===== config.mk =====
export PLATFORM = ihp-sg13g2
export DESIGN_NAME = servant_wb_arbiter
export DESIGN_NICKNAME = d
export VERILOG_FILES = /design/src/rtl/servant_arb_pkg.sv /design/src/rtl/servant_arb_watchdog.sv /design/src/rtl/servant_wb_arbiter.sv
export SDC_FILE = /design/constraint.sdc
export NUM_CORES = 1
export LEC_CHECK = 0
export BUFFER_PORTS_ARGS = -buffer_cell sg13g2_buf_4
export CAP_MARGIN = 25
export CORE_ASPECT_RATIO = 1.25
export CORE_MARGIN = 20
export CORE_UTILIZATION = 44
export DETAILED_ROUTE_END_ITERATION = 16
export PLACE_DENSITY = 0.95
export SLEW_MARGIN = 0
export SYNTH_ARGS = -nofsm -noshare
export SYNTH_HDL_FRONTEND = slang
export SYNTH_SLANG_ARGS = --single-unit

===== constraint.sdc =====
create_clock -name i_clk -period 3.2 [get_ports i_clk]
set_clock_uncertainty 0.05 [all_clocks]
set_input_delay 0.48 -clock i_clk [delete_from_list [all_inputs] [get_ports i_clk]]
set_output_delay 0.48 -clock i_clk [all_outputs]
set_load 0.1 [all_outputs]

===== src/rtl/servant_arb_pkg.sv =====
// servant_arb_pkg
//   Shared definitions for the servant two-master Wishbone arbiter:
//   FSM state encoding, default watchdog settings and master indices.
package servant_arb_pkg;

  typedef enum logic [1:0] {
    IDLE  = 2'd0,
    BUSY0 = 2'd1,
    BUSY1 = 2'd2
  } arb_state_e;

  localparam int          DEFAULT_TIMEOUT     = 64;
  localparam logic [31:0] DEFAULT_TIMEOUT_RDT = 32'hDEAD_BEEF;

  localparam logic M0 = 1'b0;
  localparam logic M1 = 1'b1;

endpackage


===== src/rtl/servant_arb_watchdog.sv =====
// servant_arb_watchdog
//   Counts cycles a granted access has waited for its ack and flags the
//   cycle in which the access must be force-terminated.
// Ports:
//   i_clk, i_rst    clock, synchronous active-high reset
//   i_clr           restart the count (new grant)
//   i_en            an access is in flight (arbiter busy)
//   i_ack           slave ack this cycle; a real ack suppresses the timeout
//   o_timeout_hit   force-terminate the current access this cycle
module servant_arb_watchdog
  import servant_arb_pkg::*;
#(
  parameter int TIMEOUT = DEFAULT_TIMEOUT
) (
  input  logic i_clk,
  input  logic i_rst,
  input  logic i_clr,
  input  logic i_en,
  input  logic i_ack,
  output logic o_timeout_hit
);

  localparam int CW = (TIMEOUT > 0) ? $clog2(TIMEOUT + 1) : 1;
  localparam logic [CW-1:0] LAST = CW'((TIMEOUT > 0) ? TIMEOUT - 1 : 0);

  logic [CW-1:0] cnt_q, cnt_d;

  // Only meaningful while busy; a TIMEOUT of 1 would otherwise match the
  // idle count of zero.
  assign o_timeout_hit = (TIMEOUT != 0) && i_en && (cnt_q == LAST) && !i_ack;

  always_comb begin
    cnt_d = cnt_q;
    if (i_clr || !i_en) begin
      cnt_d = '0;
    end else if (!i_ack && !o_timeout_hit && (TIMEOUT != 0)) begin
      cnt_d = cnt_q + 1'b1;
    end
  end

  always_ff @(posedge i_clk) begin
    if (i_rst) begin
      cnt_q <= '0;
    end else begin
      cnt_q <= cnt_d;
    end
  end

endmodule


===== src/rtl/servant_wb_arbiter.sv =====
// servant_wb_arbiter
//   Round-robin two-master Wishbone arbiter in front of the servant address
//   decode mux. A grant is held until ack; the arbiter always passes through
//   IDLE after an ack so the mux's registered ack cannot fire twice. A
//   watchdog force-acks stalled accesses and records the first one.
// Ports:
//   i_clk, i_rst                 clock, synchronous active-high reset
//   i_m0_* / o_m0_*              master 0 (CPU data bus) request / response
//   i_m1_* / o_m1_*              master 1 (DMA / loader) request / response
//   o_s_* / i_s_*                towards / from the address decode mux
//   o_err, o_err_adr, o_err_master  sticky record of the first timeout
//   i_err_clr                    clears the error record
module servant_wb_arbiter
  import servant_arb_pkg::*;
#(
  parameter int          TIMEOUT     = DEFAULT_TIMEOUT,
  parameter logic [31:0] TIMEOUT_RDT = DEFAULT_TIMEOUT_RDT
) (
  input  logic        i_clk,
  input  logic        i_rst,
  input  logic [31:0] i_m0_adr,
  input  logic [31:0] i_m0_dat,
  input  logic [3:0]  i_m0_sel,
  input  logic        i_m0_we,
  input  logic        i_m0_cyc,
  output logic [31:0] o_m0_rdt,
  output logic        o_m0_ack,
  input  logic [31:0] i_m1_adr,
  input  logic [31:0] i_m1_dat,
  input  logic [3:0]  i_m1_sel,
  input  logic        i_m1_we,
  input  logic        i_m1_cyc,
  output logic [31:0] o_m1_rdt,
  output logic        o_m1_ack,
  output logic [31:0] o_s_adr,
  output logic [31:0] o_s_dat,
  output logic [3:0]  o_s_sel,
  output logic        o_s_we,
  output logic        o_s_cyc,
  input  logic [31:0] i_s_rdt,
  input  logic        i_s_ack,
  output logic        o_err,
  output logic [31:0] o_err_adr,
  output logic        o_err_master,
  input  logic        i_err_clr
);

  arb_state_e  state_q;
  logic        last_grant_q;
  logic        err_q;
  logic [31:0] err_adr_q;
  logic        err_master_q;

  logic busy0, busy1, busy;
  logic gnt_cyc;
  logic wd_hit;
  logic hit;

  assign busy0   = (state_q == BUSY0);
  assign busy1   = (state_q == BUSY1);
  assign busy    = busy0 | busy1;
  assign gnt_cyc = (busy0 & i_m0_cyc) | (busy1 & i_m1_cyc);

  servant_arb_watchdog #(
    .TIMEOUT (TIMEOUT)
  ) u_wdog (
    .i_clk         (i_clk),
    .i_rst         (i_rst),
    .i_clr         (!busy),
    .i_en          (busy),
    .i_ack         (i_s_ack),
    .o_timeout_hit (wd_hit)
  );

  // An access the master has already abandoned is not force-acked and
  // does not count as an error.
  assign hit = wd_hit & gnt_cyc;

  always_comb begin
    o_s_adr = '0;
    o_s_dat = '0;
    o_s_sel = '0;
    o_s_we  = 1'b0;
    o_s_cyc = 1'b0;
    case (state_q)
      BUSY0: begin
        o_s_adr = i_m0_adr;
        o_s_dat = i_m0_dat;
        o_s_sel = i_m0_sel;
        o_s_we  = i_m0_we;
        o_s_cyc = i_m0_cyc;
      end
      BUSY1: begin
        o_s_adr = i_m1_adr;
        o_s_dat = i_m1_dat;
        o_s_sel = i_m1_sel;
        o_s_we  = i_m1_we;
        o_s_cyc = i_m1_cyc;
      end
      default: ;
    endcase
  end

  assign o_m0_ack = busy0 & (i_s_ack | hit);
  assign o_m1_ack = busy1 & (i_s_ack | hit);
  assign o_m0_rdt = hit ? TIMEOUT_RDT : i_s_rdt;
  assign o_m1_rdt = hit ? TIMEOUT_RDT : i_s_rdt;

  assign o_err        = err_q;
  assign o_err_adr    = err_adr_q;
  assign o_err_master = err_master_q;

  always_ff @(posedge i_clk) begin
    if (i_rst) begin
      state_q      <= IDLE;
      last_grant_q <= M1;
      err_q        <= 1'b0;
      err_adr_q    <= '0;
      err_master_q <= M0;
    end else begin
      case (state_q)
        IDLE: begin
          // On a tie the master that did not win last time gets the bus.
          if (i_m0_cyc && i_m1_cyc) begin
            if (last_grant_q == M1) begin
              state_q      <= BUSY0;
              last_grant_q <= M0;
            end else begin
              state_q      <= BUSY1;
              last_grant_q <= M1;
            end
          end else if (i_m0_cyc) begin
            state_q      <= BUSY0;
            last_grant_q <= M0;
          end else if (i_m1_cyc) begin
            state_q      <= BUSY1;
            last_grant_q <= M1;
          end
        end
        BUSY0: begin
          if (i_s_ack || hit || !i_m0_cyc) state_q <= IDLE;
        end
        BUSY1: begin
          if (i_s_ack || hit || !i_m1_cyc) state_q <= IDLE;
        end
        default: state_q <= IDLE;
      endcase

      // A clear in the same cycle as a new timeout yields the new record.
      if (hit && (!err_q || i_err_clr)) begin
        err_q        <= 1'b1;
        err_adr_q    <= o_s_adr;
        err_master_q <= busy1 ? M1 : M0;
      end else if (i_err_clr) begin
        err_q        <= 1'b0;
        err_adr_q    <= '0;
        err_master_q <= M0;
      end
    end
  end

endmodule

==> impl_metrics.ini, run 1 <==
[die]
floorplan.tapcells = 0
die-width_um = 145
die_area_um2 = 24900
i_o_pin_cnt = 346
core_um2 = 13400
initial_core_utilization_pct = 45.3
fp.dieH_um = 171
num_rows = 34

[power_and_ir_drop]
report.power.total_uw = 1780
clock_power_share_pct = 13.2
internal-power_uw = 1110
power.density_nw_per_um2 = 158
seqPwrFrac_pct = 42.1
sw_frac_of_total_pct = 37.6
netSwitchingPower_uw = 668
max-vdd-ir-drop_v = 0.00228
p_leak_uw = 0.262
power.share.combinational_pct = 44.7

[timing]
fmaxAchievable_mhz = 405
post-route-min-period_ns = 2.47
final_min_period_over_clock_period_pct = 77.1
number_of_max_fanout_violations_in_the_final_report = 0
setup_viol_count_final = 0
timing.slew.headroom_pct = 83.2
worstMarginPinSlew_ns = 0.422
grt_setup_unrepaired = false
finalMaxSlewViolations = 0
fin_hold_ws_ns = 0.256
tns_ns = 0
hold_viol = 0

[cts]
path_clk_slew_ns = 0.05
tritoncts_num_sinks = 44
cts.repair.resized = 0
cts_hold_buffers = 0
cts-root-to-sink-buffers = 2
h-tree-depth = 3
post-cts-setup-buffer-count = 0
cts_inserted_buffers = 9
clock_latency_ns = 0.22
tritoncts_clock_tree = built
ctsRootBufferMaster = buf_4

[global_routing]
total_routing_usage_reported_by_global_routing_pct = 14.0
globalRouteOverflowTotal = 0
first_global_vias = 4589
maximum_number_of_pins_on_one_net_before_global_route_repair = 9
grt_pass1_wl_um = 37400
grt_antenna_before_repair = 0

[setup_path]
worst_ep_required_time_ns = 2.67
critical_path_arrival_ns = 1.94
slowest_stage = nand2b_1
timing.critical_path.fanout_max = 8
setup.worst_path.start_class = flop
crit_path_cell_trace = buf_1 > buf_1 > nand2b_1 > buf_1 > buf_1 > o21ai_1 > buf_4
worstSetupPathType = reg -> out
critPathMaxStageDelay_ns = 0.26
critical_path_endpoint_category = primary output
most_frequent_cell_on_critical_path = buf_1

[detailed_routing]
remaining_drc_errors = 0
route.vias.total = 4583
detailedRoute.firstPassIterationCount = 4
detail_route.wl_per_cell_um = 30.2
avgViaCountPerCell = 5.31
drt.antenna.violating_nets = 0
final_wl_um = 26100
dr.first_iter.drc_count = 326

[finish]
final_cell_mix = buf_4 (354), inv_1 (109), o21ai_1 (70), buf_1 (49)
final-instance-count-excl-fill = 863
layout.cell_area.non_filler_um2 = 11200
mostFrequentLayoutCell = buf_4
diodes = 0
post_route_cells_drive_above_1_share_pct = 41.3
syn_to_final_growth_pct = 84.6
nets = 1037

[place]
buffer_ports.inserted = 345
dpl.hpwl_um = 23500
dpl.cell_count = 850
gp_congestion = 0.683
placed_area_um2 = 11100

[yosys]
mappedNetlistArea_um2 = 6090
mapped_cells = 488
ys.warnings.count = 1
yosysSeqAreaShare_pct = 35.4
synthesis.area_per_instance_um2 = 12.5
synth.distinct_cells = 28
yosys_register_bits = 44

[run_status]
outcome = finished, final reports clean

[flow_run]
timing.max_cap.violations = 0

[min_path]
hold_class = reg -> reg
[power groups by stage]
stage          sequential (µW)  clock (µW)  combinational (µW)
5_1_grt                    747         262                 822
4_1_cts                    747         239                 794
3_5_place_dp               758           0                 792
6_report                   748         235                 795
2_1_floorplan              756           0                 511
3_3_place_gp               757           0                 779
[metal layers]
layer   track usage (%)  wire (µm)
Metal5                0         23
Metal4            0.479       1170
Metal3             20.5      11300
Metal2             37.3      13600
[state kept, by name, indices dropped and copies added, names as in the netlist]
register	cells
o_err_adr	32
u_wdog.cnt_q	7
last_grant_q	1
state_q	2
o_err	1
o_err_master	1
[final timing paths]
check             cells after the start  slack, ns     startpoint       endpoint
hold / removal                        2       0.26  o_err_adr[17]  o_err_adr[17]
setup / recovery                      7       0.73     state_q[1]     o_s_adr[8]
setup reg to reg                      8       1.30     state_q[1]   o_err_adr[7]
hold reg to reg                       2       0.26  o_err_adr[17]  o_err_adr[17]
[logic make-up after synthesis]
logic type                synth area share [%]
buffers and inverters                     20.6
and+or+nand+nor                           24.1
AOI/OAI and AO/OA                         19.6
DFF                                       35.4
xor gates and xnor gates                 0.239
other                                    0.119
[cell type report]
type | instances | area [µm²]
inverter | 105 | 572
tie | 44 | 319
timing repair buffer | 394 | 5360
multi-input combinational | 263 | 2670
clock inverter | 4 | 21.8
clock buffer | 9 | 131
fill | 528 | 2220
sequential | 44 | 2160
[cells in the mapped netlist]
cell	count	area (µm²)
nand2b_1	31	281
or4_1	1	14.5
nand3b_1	35	445
buf_2	9	81.6
o21ai_1	70	635
nand2_2	1	10.9
and2_1	8	72.6
buf_4	3	43.5
tiehi	1	7.26
buf_8	6	142
xnor2_1	1	14.5
a221oi_1	1	14.5
and3_1	1	12.7
nand2_1	4	29.0
nand3_1	4	36.3
a22oi_1	38	412
nor2b_1	7	63.5
nor3_1	2	18.1
nor2_1	7	50.8
a21oi_1	10	90.7
a21o_1	3	38.1
or2_1	3	27.2
nand4_1	34	370
buf_1	57	414
dfrbpq_1	44	2160
inv_1	105	572
nor4_1	1	10.9
nor4_2	1	21.8
[worst max-delay path, delay by kind of cell, from the launching register on]
kind / cells / cell delay (ns)
buf+inv: 5 / 0.99
simple gates: 1 / 0.26
flops: 1 / 0.25
compound gates: 1 / 0.21
[through the flow]
| stage | util, % | setup slack (ns) |
|---|---|---|
| 3_5_place_dp | 82.4 | 0.941 |
| 2_1_floorplan | - | 0.838 |
| 3_3_place_gp | 82.4 | 1.01 |
| 4_1_cts | 83.5 | 0.733 |
| 6_report | 83.5 | 0.732 |
| 5_1_grt | 83.5 | 0.524 |
No activity file was read; power rests on OpenSTA's default activity.
==> run 2: changes to the inputs <==
--- a/config.mk
+++ b/config.mk
@@ -9,9 +9,9 @@
 export CAP_MARGIN = 25
 export CORE_ASPECT_RATIO = 1.25
 export CORE_MARGIN = 20
-export CORE_UTILIZATION = 44
+export CORE_UTILIZATION = 41
 export DETAILED_ROUTE_END_ITERATION = 16
-export PLACE_DENSITY = 0.95
+export PLACE_DENSITY = 0.91
 export SLEW_MARGIN = 0
 export SYNTH_ARGS = -nofsm -noshare
 export SYNTH_HDL_FRONTEND = slang
==> constraint.sdc (replaced) <==
create_clock -name i_clk -period 2.5 [get_ports i_clk]
set_clock_uncertainty 0.05 [all_clocks]
set_input_delay 0.375 -clock i_clk [delete_from_list [all_inputs] [get_ports i_clk]]
set_output_delay 0.375 -clock i_clk [all_outputs]
set_load 0.1 [all_outputs]
==> impl_metrics.ini, run 2 (synthesis gave the netlist of run 1 again) <==
[cts]
h-tree-depth = 3
clock_latency_ns = 0.23
tritoncts_num_sinks = 44
cts-root-to-sink-buffers = 2
tritoncts_clock_tree = built
ctsRootBufferMaster = buf_4
cts_hold_buffers = 0
post-cts-setup-buffer-count = 0
cts.repair.resized = 0
path_clk_slew_ns = 0.05
cts_inserted_buffers = 9

[timing]
final_min_period_over_clock_period_pct = 90.6
worstMarginPinSlew_ns = 0.455
finalMaxSlewViolations = 0
timing.slew.headroom_pct = 81.9
fmaxAchievable_mhz = 441
grt_setup_unrepaired = false
setup_viol_count_final = 0
post-route-min-period_ns = 2.27
hold_viol = 0
number_of_max_fanout_violations_in_the_final_report = 0
tns_ns = 0

[setup_path]
worstSetupPathType = reg -> out
timing.critical_path.fanout_max = 7
slowest_stage = nor4_2
critical_path_arrival_ns = 1.84
worst_ep_required_time_ns = 2.08
cp.buffers_inverters = 3
setup.worst_path.start_class = flop
critical_path_endpoint_category = primary output
crit_path_cell_trace = nand4_1 > nor4_2 > nand2_2 > buf_1 > buf_1 > nand2b_1 > buf_4
critPathMaxStageDelay_ns = 0.38
timing.rr.start = u_wdog.cnt_q[1]
timing.critical_path.max_delay_family = simple AND/OR/NAND/NOR gates
crit_start = u_wdog.cnt_q[1]
most_frequent_cell_on_critical_path = buf_1

[detailed_routing]
remaining_drc_errors = 0
avgViaCountPerCell = 5.42
detail_route.wl_per_cell_um = 30.3
route.vias.total = 4701
detailedRoute.firstPassIterationCount = 4
dr.first_iter.drc_count = 230
final_wl_um = 26300
drt.antenna.violating_nets = 0

[global_routing]
grt_pass1_wl_um = 37200
total_routing_usage_reported_by_global_routing_pct = 13.2
grt_antenna_before_repair = 0
globalRouteOverflowTotal = 0
maximum_number_of_pins_on_one_net_before_global_route_repair = 9
first_global_vias = 4577

[power_and_ir_drop]
p_leak_uw = 0.312
power.density_nw_per_um2 = 203
max-vdd-ir-drop_v = 0.00332

[place]
placed_area_um2 = 11100
dpl.hpwl_um = 23500
gp_congestion = 0.675
buffer_ports.inserted = 345

[die]
num_rows = 35
initial_core_utilization_pct = 42.4
i_o_pin_cnt = 346
core_um2 = 14400
die-width_um = 149
fp.dieH_um = 176
die_area_um2 = 26300
floorplan.tapcells = 0

[finish]
diodes = 0
mostFrequentLayoutCell = buf_4
syn_to_final_growth_pct = 85.1
nets = 1041
layout.filler_cells = 608
multi_input_area_um2 = 2670
post_route_cells_drive_above_1_share_pct = 41.3
layout.area.seq_um2 = 2160
largest_register_ffs = 32
final_cell_mix = buf_4 (354), inv_1 (109), o21ai_1 (70), buf_1 (51)
layout.cell_area.non_filler_um2 = 11300

[flow_run]
timing.max_cap.violations = 0

[min_path]
hold_class = reg -> reg
worst_hold_startpoint = o_err_adr[31]

[run_status]
outcome = finished, final reports clean
-- run 2: cell count changes in the layout (fill, tap and decap cells not counted) --
cell,delta
buf_2,+2
buf_1,+2
-- run 2: metal layers --
| layer | global-route usage, % | share of wire (%) | wire [µm] | vias up |
|---|---|---|---|---|
| Metal1 | - | - | - | 2328 |
| Metal3 | 20.2 | 45 | 11800 | 206 |
| Metal2 | 33.9 | 50 | 13200 | 2167 |
| Metal5 | 0 | 0 | 0 | - |
| Metal4 | 0.473 | 4.8 | 1260 | 0 |
-- run 2: final cells by class --
class	count	share of cell area, %
multi-input combinational	263	23.7
inverter	105	5.07
tie	44	2.83
timing repair buffer	398	47.9
clock inverter	4	0.193
clock buffer	9	1.16
sequential	44	19.1
-- run 2: tightest hold or removal path, cell delays in order, from the launching register on --
cell and delay (ns):
dfrbpq_1 0.18, inv_1 0.04, o21ai_1 0.05
-- run 2: report_power, final --
| part | internal, µW | switching (µW) |
|---|---|---|
| Sequential | 953 | 3.95 |
| Combinational | 330 | 694 |
| Clock | 137 | 164 |
-- run 2: stage by stage --
stage | hold slack (ns) | utilization, % | total power, µW | std cells | setup WS [ns]
6_report | 0.257 | 78.5 | 2280 | 867 | 0.234
2_1_floorplan | 0.229 | - | 1620 | 531 | 0.348
4_1_cts | 0.259 | 78.5 | 2290 | 867 | 0.252
5_1_grt | 0.270 | 78.5 | 2350 | 867 | 0.0497
3_3_place_gp | 0.240 | 77.4 | 1970 | 854 | 0.590
3_5_place_dp | 0.243 | 77.4 | 1990 | 854 | 0.498
-- run 2: path summary, 6_finish.rpt --
path,end,slack (ns),depth (start not counted)
min,o_err_adr[31],0.26,2
max reg2reg,o_err_adr[10],0.48,9
min reg2reg,o_err_adr[31],0.26,2
max,o_m0_rdt[23],0.23,7
==> run 3: changes to the inputs <==
--- a/config.mk
+++ b/config.mk
@@ -5,13 +5,14 @@
 export SDC_FILE = /design/constraint.sdc
 export NUM_CORES = 1
 export LEC_CHECK = 0
+export ABC_AREA = 1
 export BUFFER_PORTS_ARGS = -buffer_cell sg13g2_buf_4
 export CAP_MARGIN = 25
 export CORE_ASPECT_RATIO = 1.25
 export CORE_MARGIN = 20
 export CORE_UTILIZATION = 41
 export DETAILED_ROUTE_END_ITERATION = 16
-export PLACE_DENSITY = 0.91
+export PLACE_DENSITY = 0.9
 export SLEW_MARGIN = 0
 export SYNTH_ARGS = -nofsm -noshare
 export SYNTH_HDL_FRONTEND = slang
==> impl_metrics.ini, run 3 <==
[detailed_routing]
detail_route.wl_per_cell_um = 30.8
metal3_length_um = 12700
routedLengthmetal2_um = 13700
final_wl_um = 27900
detailedRoute.firstPassIterationCount = 4
drt.antenna.violating_nets = 0
dr.first_iter.drc_count = 295
avgViaCountPerCell = 5.32
remaining_drc_errors = 0
routed-wl-metal4_um = 1450
route.vias.total = 4813

[timing]
number_of_max_fanout_violations_in_the_final_report = 0
finalMaxSlewViolations = 0
tns_ns = 0
final_min_period_over_clock_period_pct = 90.4
fmaxAchievable_mhz = 443
setup_viol_count_final = 0
fin_hold_ws_ns = 0.236
timing.slew.headroom_pct = 91.4
grt_setup_unrepaired = false
worstMarginPinSlew_ns = 0.216
post-route-min-period_ns = 2.26
hold_viol = 0

[power_and_ir_drop]
seqPwrFrac_pct = 39.9
sw_frac_of_total_pct = 40.3
p_leak_uw = 0.316
power.share.combinational_pct = 47.6
netSwitchingPower_uw = 969
internal-power_uw = 1430
max-vdd-ir-drop_v = 0.00275
clock_power_share_pct = 12.4
power.density_nw_per_um2 = 213

[die]
num_rows = 35
fp.dieH_um = 177
die-width_um = 150
die_area_um2 = 26500
i_o_pin_cnt = 346
initial_core_utilization_pct = 42.7
core_um2 = 14400
floorplan.tapcells = 0

[setup_path]
slowest_stage = dfrbpq_1
critical_path_endpoint_category = primary output
reg2reg_depth = 11
critPathMaxStageDelay_ns = 0.25
worstSetupPathType = reg -> out
setup.worst_path.start_class = flop
worst_ep_required_time_ns = 2.08
ff2ff_setup_slack_ns = 0.82
worst_r2r_dst = o_err_adr[6]
timing.rr.start = state_q[1]
critical_path_arrival_ns = 1.83
most_frequent_cell_on_critical_path = buf_1
timing.critical_path.fanout_max = 8
crit_path_cell_trace = inv_4 > nand2_2 > buf_1 > buf_1 > buf_1 > buf_1 > buf_1 > o21ai_1 > buf_4

[finish]
mostFrequentLayoutCell = buf_4
syn_to_final_growth_pct = 83.0
final_cell_mix = buf_4 (354), inv_1 (85), nand2_1 (83), o21ai_1 (72), nand3_1 (71)
post_route_cells_drive_above_1_share_pct = 40.4
nets = 1078
diodes = 0
finalCoreUtilization_pct = 78.1
largest_register_ffs = 32

[yosys]
mapped_cells = 523
synth_top_cell_by_area = dfrbpq_1
ys.warnings.count = 1
post-synth-top-area-fraction_pct = 35.0
post-synth-top-count-cell = nand2_1
mappedNetlistArea_um2 = 6150
synthesis.area_per_instance_um2 = 11.8
ys_dominant_reg_cell = dfrbpq_1
synth.distinct_cells = 20
yosysSeqAreaShare_pct = 35.0
synthTopCellsByCount = nand2_1 (83), inv_1 (81), o21ai_1 (72)
yosys-top-cells-area = dfrbpq_1 (35%), o21ai_1 (11%), nand3_1 (10%), nand2_1 (9.8%), inv_1 (7.2%)
yosys_register_bits = 44

[global_routing]
total_routing_usage_reported_by_global_routing_pct = 14.0
globalRouteOverflowTotal = 0
grt.metal2_usage_pct = 34.8
first_global_vias = 4839
grt_busiest_layer = Metal2
grt_pass1_wl_um = 39200
maximum_number_of_pins_on_one_net_before_global_route_repair = 9
grtUsagemetal4_pct = 0.435
grt.metal3_usage_pct = 22.3
grt_antenna_before_repair = 0

[flow_run]
timing.max_cap.violations = 0

[place]
buffer_ports.inserted = 345
gp_congestion = 0.763
dpl.hpwl_um = 25400

[cts]
cts-root-to-sink-buffers = 2
post-cts-setup-buffer-count = 0
cts.repair.resized = 0
h-tree-depth = 3
clock_latency_ns = 0.23
tritoncts_num_sinks = 44
cts_hold_buffers = 0
ctsRootBufferMaster = buf_4
cts_inserted_buffers = 9
path_clk_slew_ns = 0.05
tritoncts_clock_tree = built

[min_path]
worst_hold_startpoint = u_wdog.cnt_q[6]
hold_class = reg -> reg
hold_path_end = u_wdog.cnt_q[6]
whs_path_depth = 2

[run_status]
outcome = finished, final reports clean
[run 3: cell types whose count changed in the layout (fill, tap and decap cells not counted), sizes merged, moves of 4 or more]
cell    previous run  this run
nand2              5        87
nand3              4        71
a22oi             38         0
nand3b            35         0
a21oi             10        44
nand4             34         0
inv              109        89
and2               8         0
buf              407       403
nand2b            31        27
[run 3: routing by layer]
metal,vias to the layer above,share of wire (%)
Metal5,-,0.20
Metal4,4,5.2
Metal3,210,45
Metal2,2225,49
Metal1,2374,-
[run 3: area by class of cell]
cell class              instances  area (µm²)
clock inverters                 4        21.8
repair buffers                394        5360
multi-input cells             324        2790
fillers                       633        3160
clock buffers                   9         131
tie cells                      44         319
inverters                      85         477
flip-flops and latches         44        2160
[run 3: power groups by stage]
stage | Combinational [µW] | Sequential (µW) | Clock (µW)
finish | 1140 | 960 | 299
global route | 1180 | 959 | 326
CTS | 1140 | 960 | 303
detailed placement | 1140 | 972 | 0
global placement | 1120 | 972 | 0
floorplan | 732 | 971 | 0
[run 3: worst max-delay path: cells and delay by family, from the launching register on]
| family | cells | cell delay, ns |
|---|---|---|
| flip-flops | 1 | 0.25 |
| AND/OR/NAND/NOR | 1 | 0.09 |
| AO/OA/AOI/OAI | 1 | 0.10 |
| buffers and inverters | 7 | 1.16 |
[run 3: worst max-delay path by stage]
stage,startpoint,end,slack [ns]
floorplan,i_m0_cyc,o_m1_rdt[14],0.20
global placement,i_m0_cyc,o_m0_rdt[26],0.54
detailed placement,i_m0_cyc,o_m1_rdt[26],0.45
CTS,state_q[1],o_s_dat[8],0.24
global route,state_q[1],o_s_dat[11],0.08
finish,state_q[1],o_s_dat[2],0.24
[run 3: cells by family after synthesis]
| family | count (synthesis) | synth area share [%] |
|---|---|---|
| flip-flops | 44 | 35.0 |
| AO/OA/AOI/OAI | 116 | 17.1 |
| other | 1 | 0.118 |
| buffers and inverters | 154 | 19.5 |
| AND/OR/NAND/NOR | 208 | 28.2 |
[run 3: stage by stage]
| step | cells | power, µW | area, µm² | setup slack, ns |
|---|---|---|---|---|
| finish | 904 | 2400 | 11300 | 0.241 |
| CTS | 904 | 2400 | 11300 | 0.240 |
| global placement | 891 | 2100 | 11100 | 0.539 |
| floorplan | 566 | 1700 | 6460 | 0.200 |
| global route | 904 | 2470 | 11300 | 0.0849 |
| detailed placement | 891 | 2110 | 11100 | 0.447 |
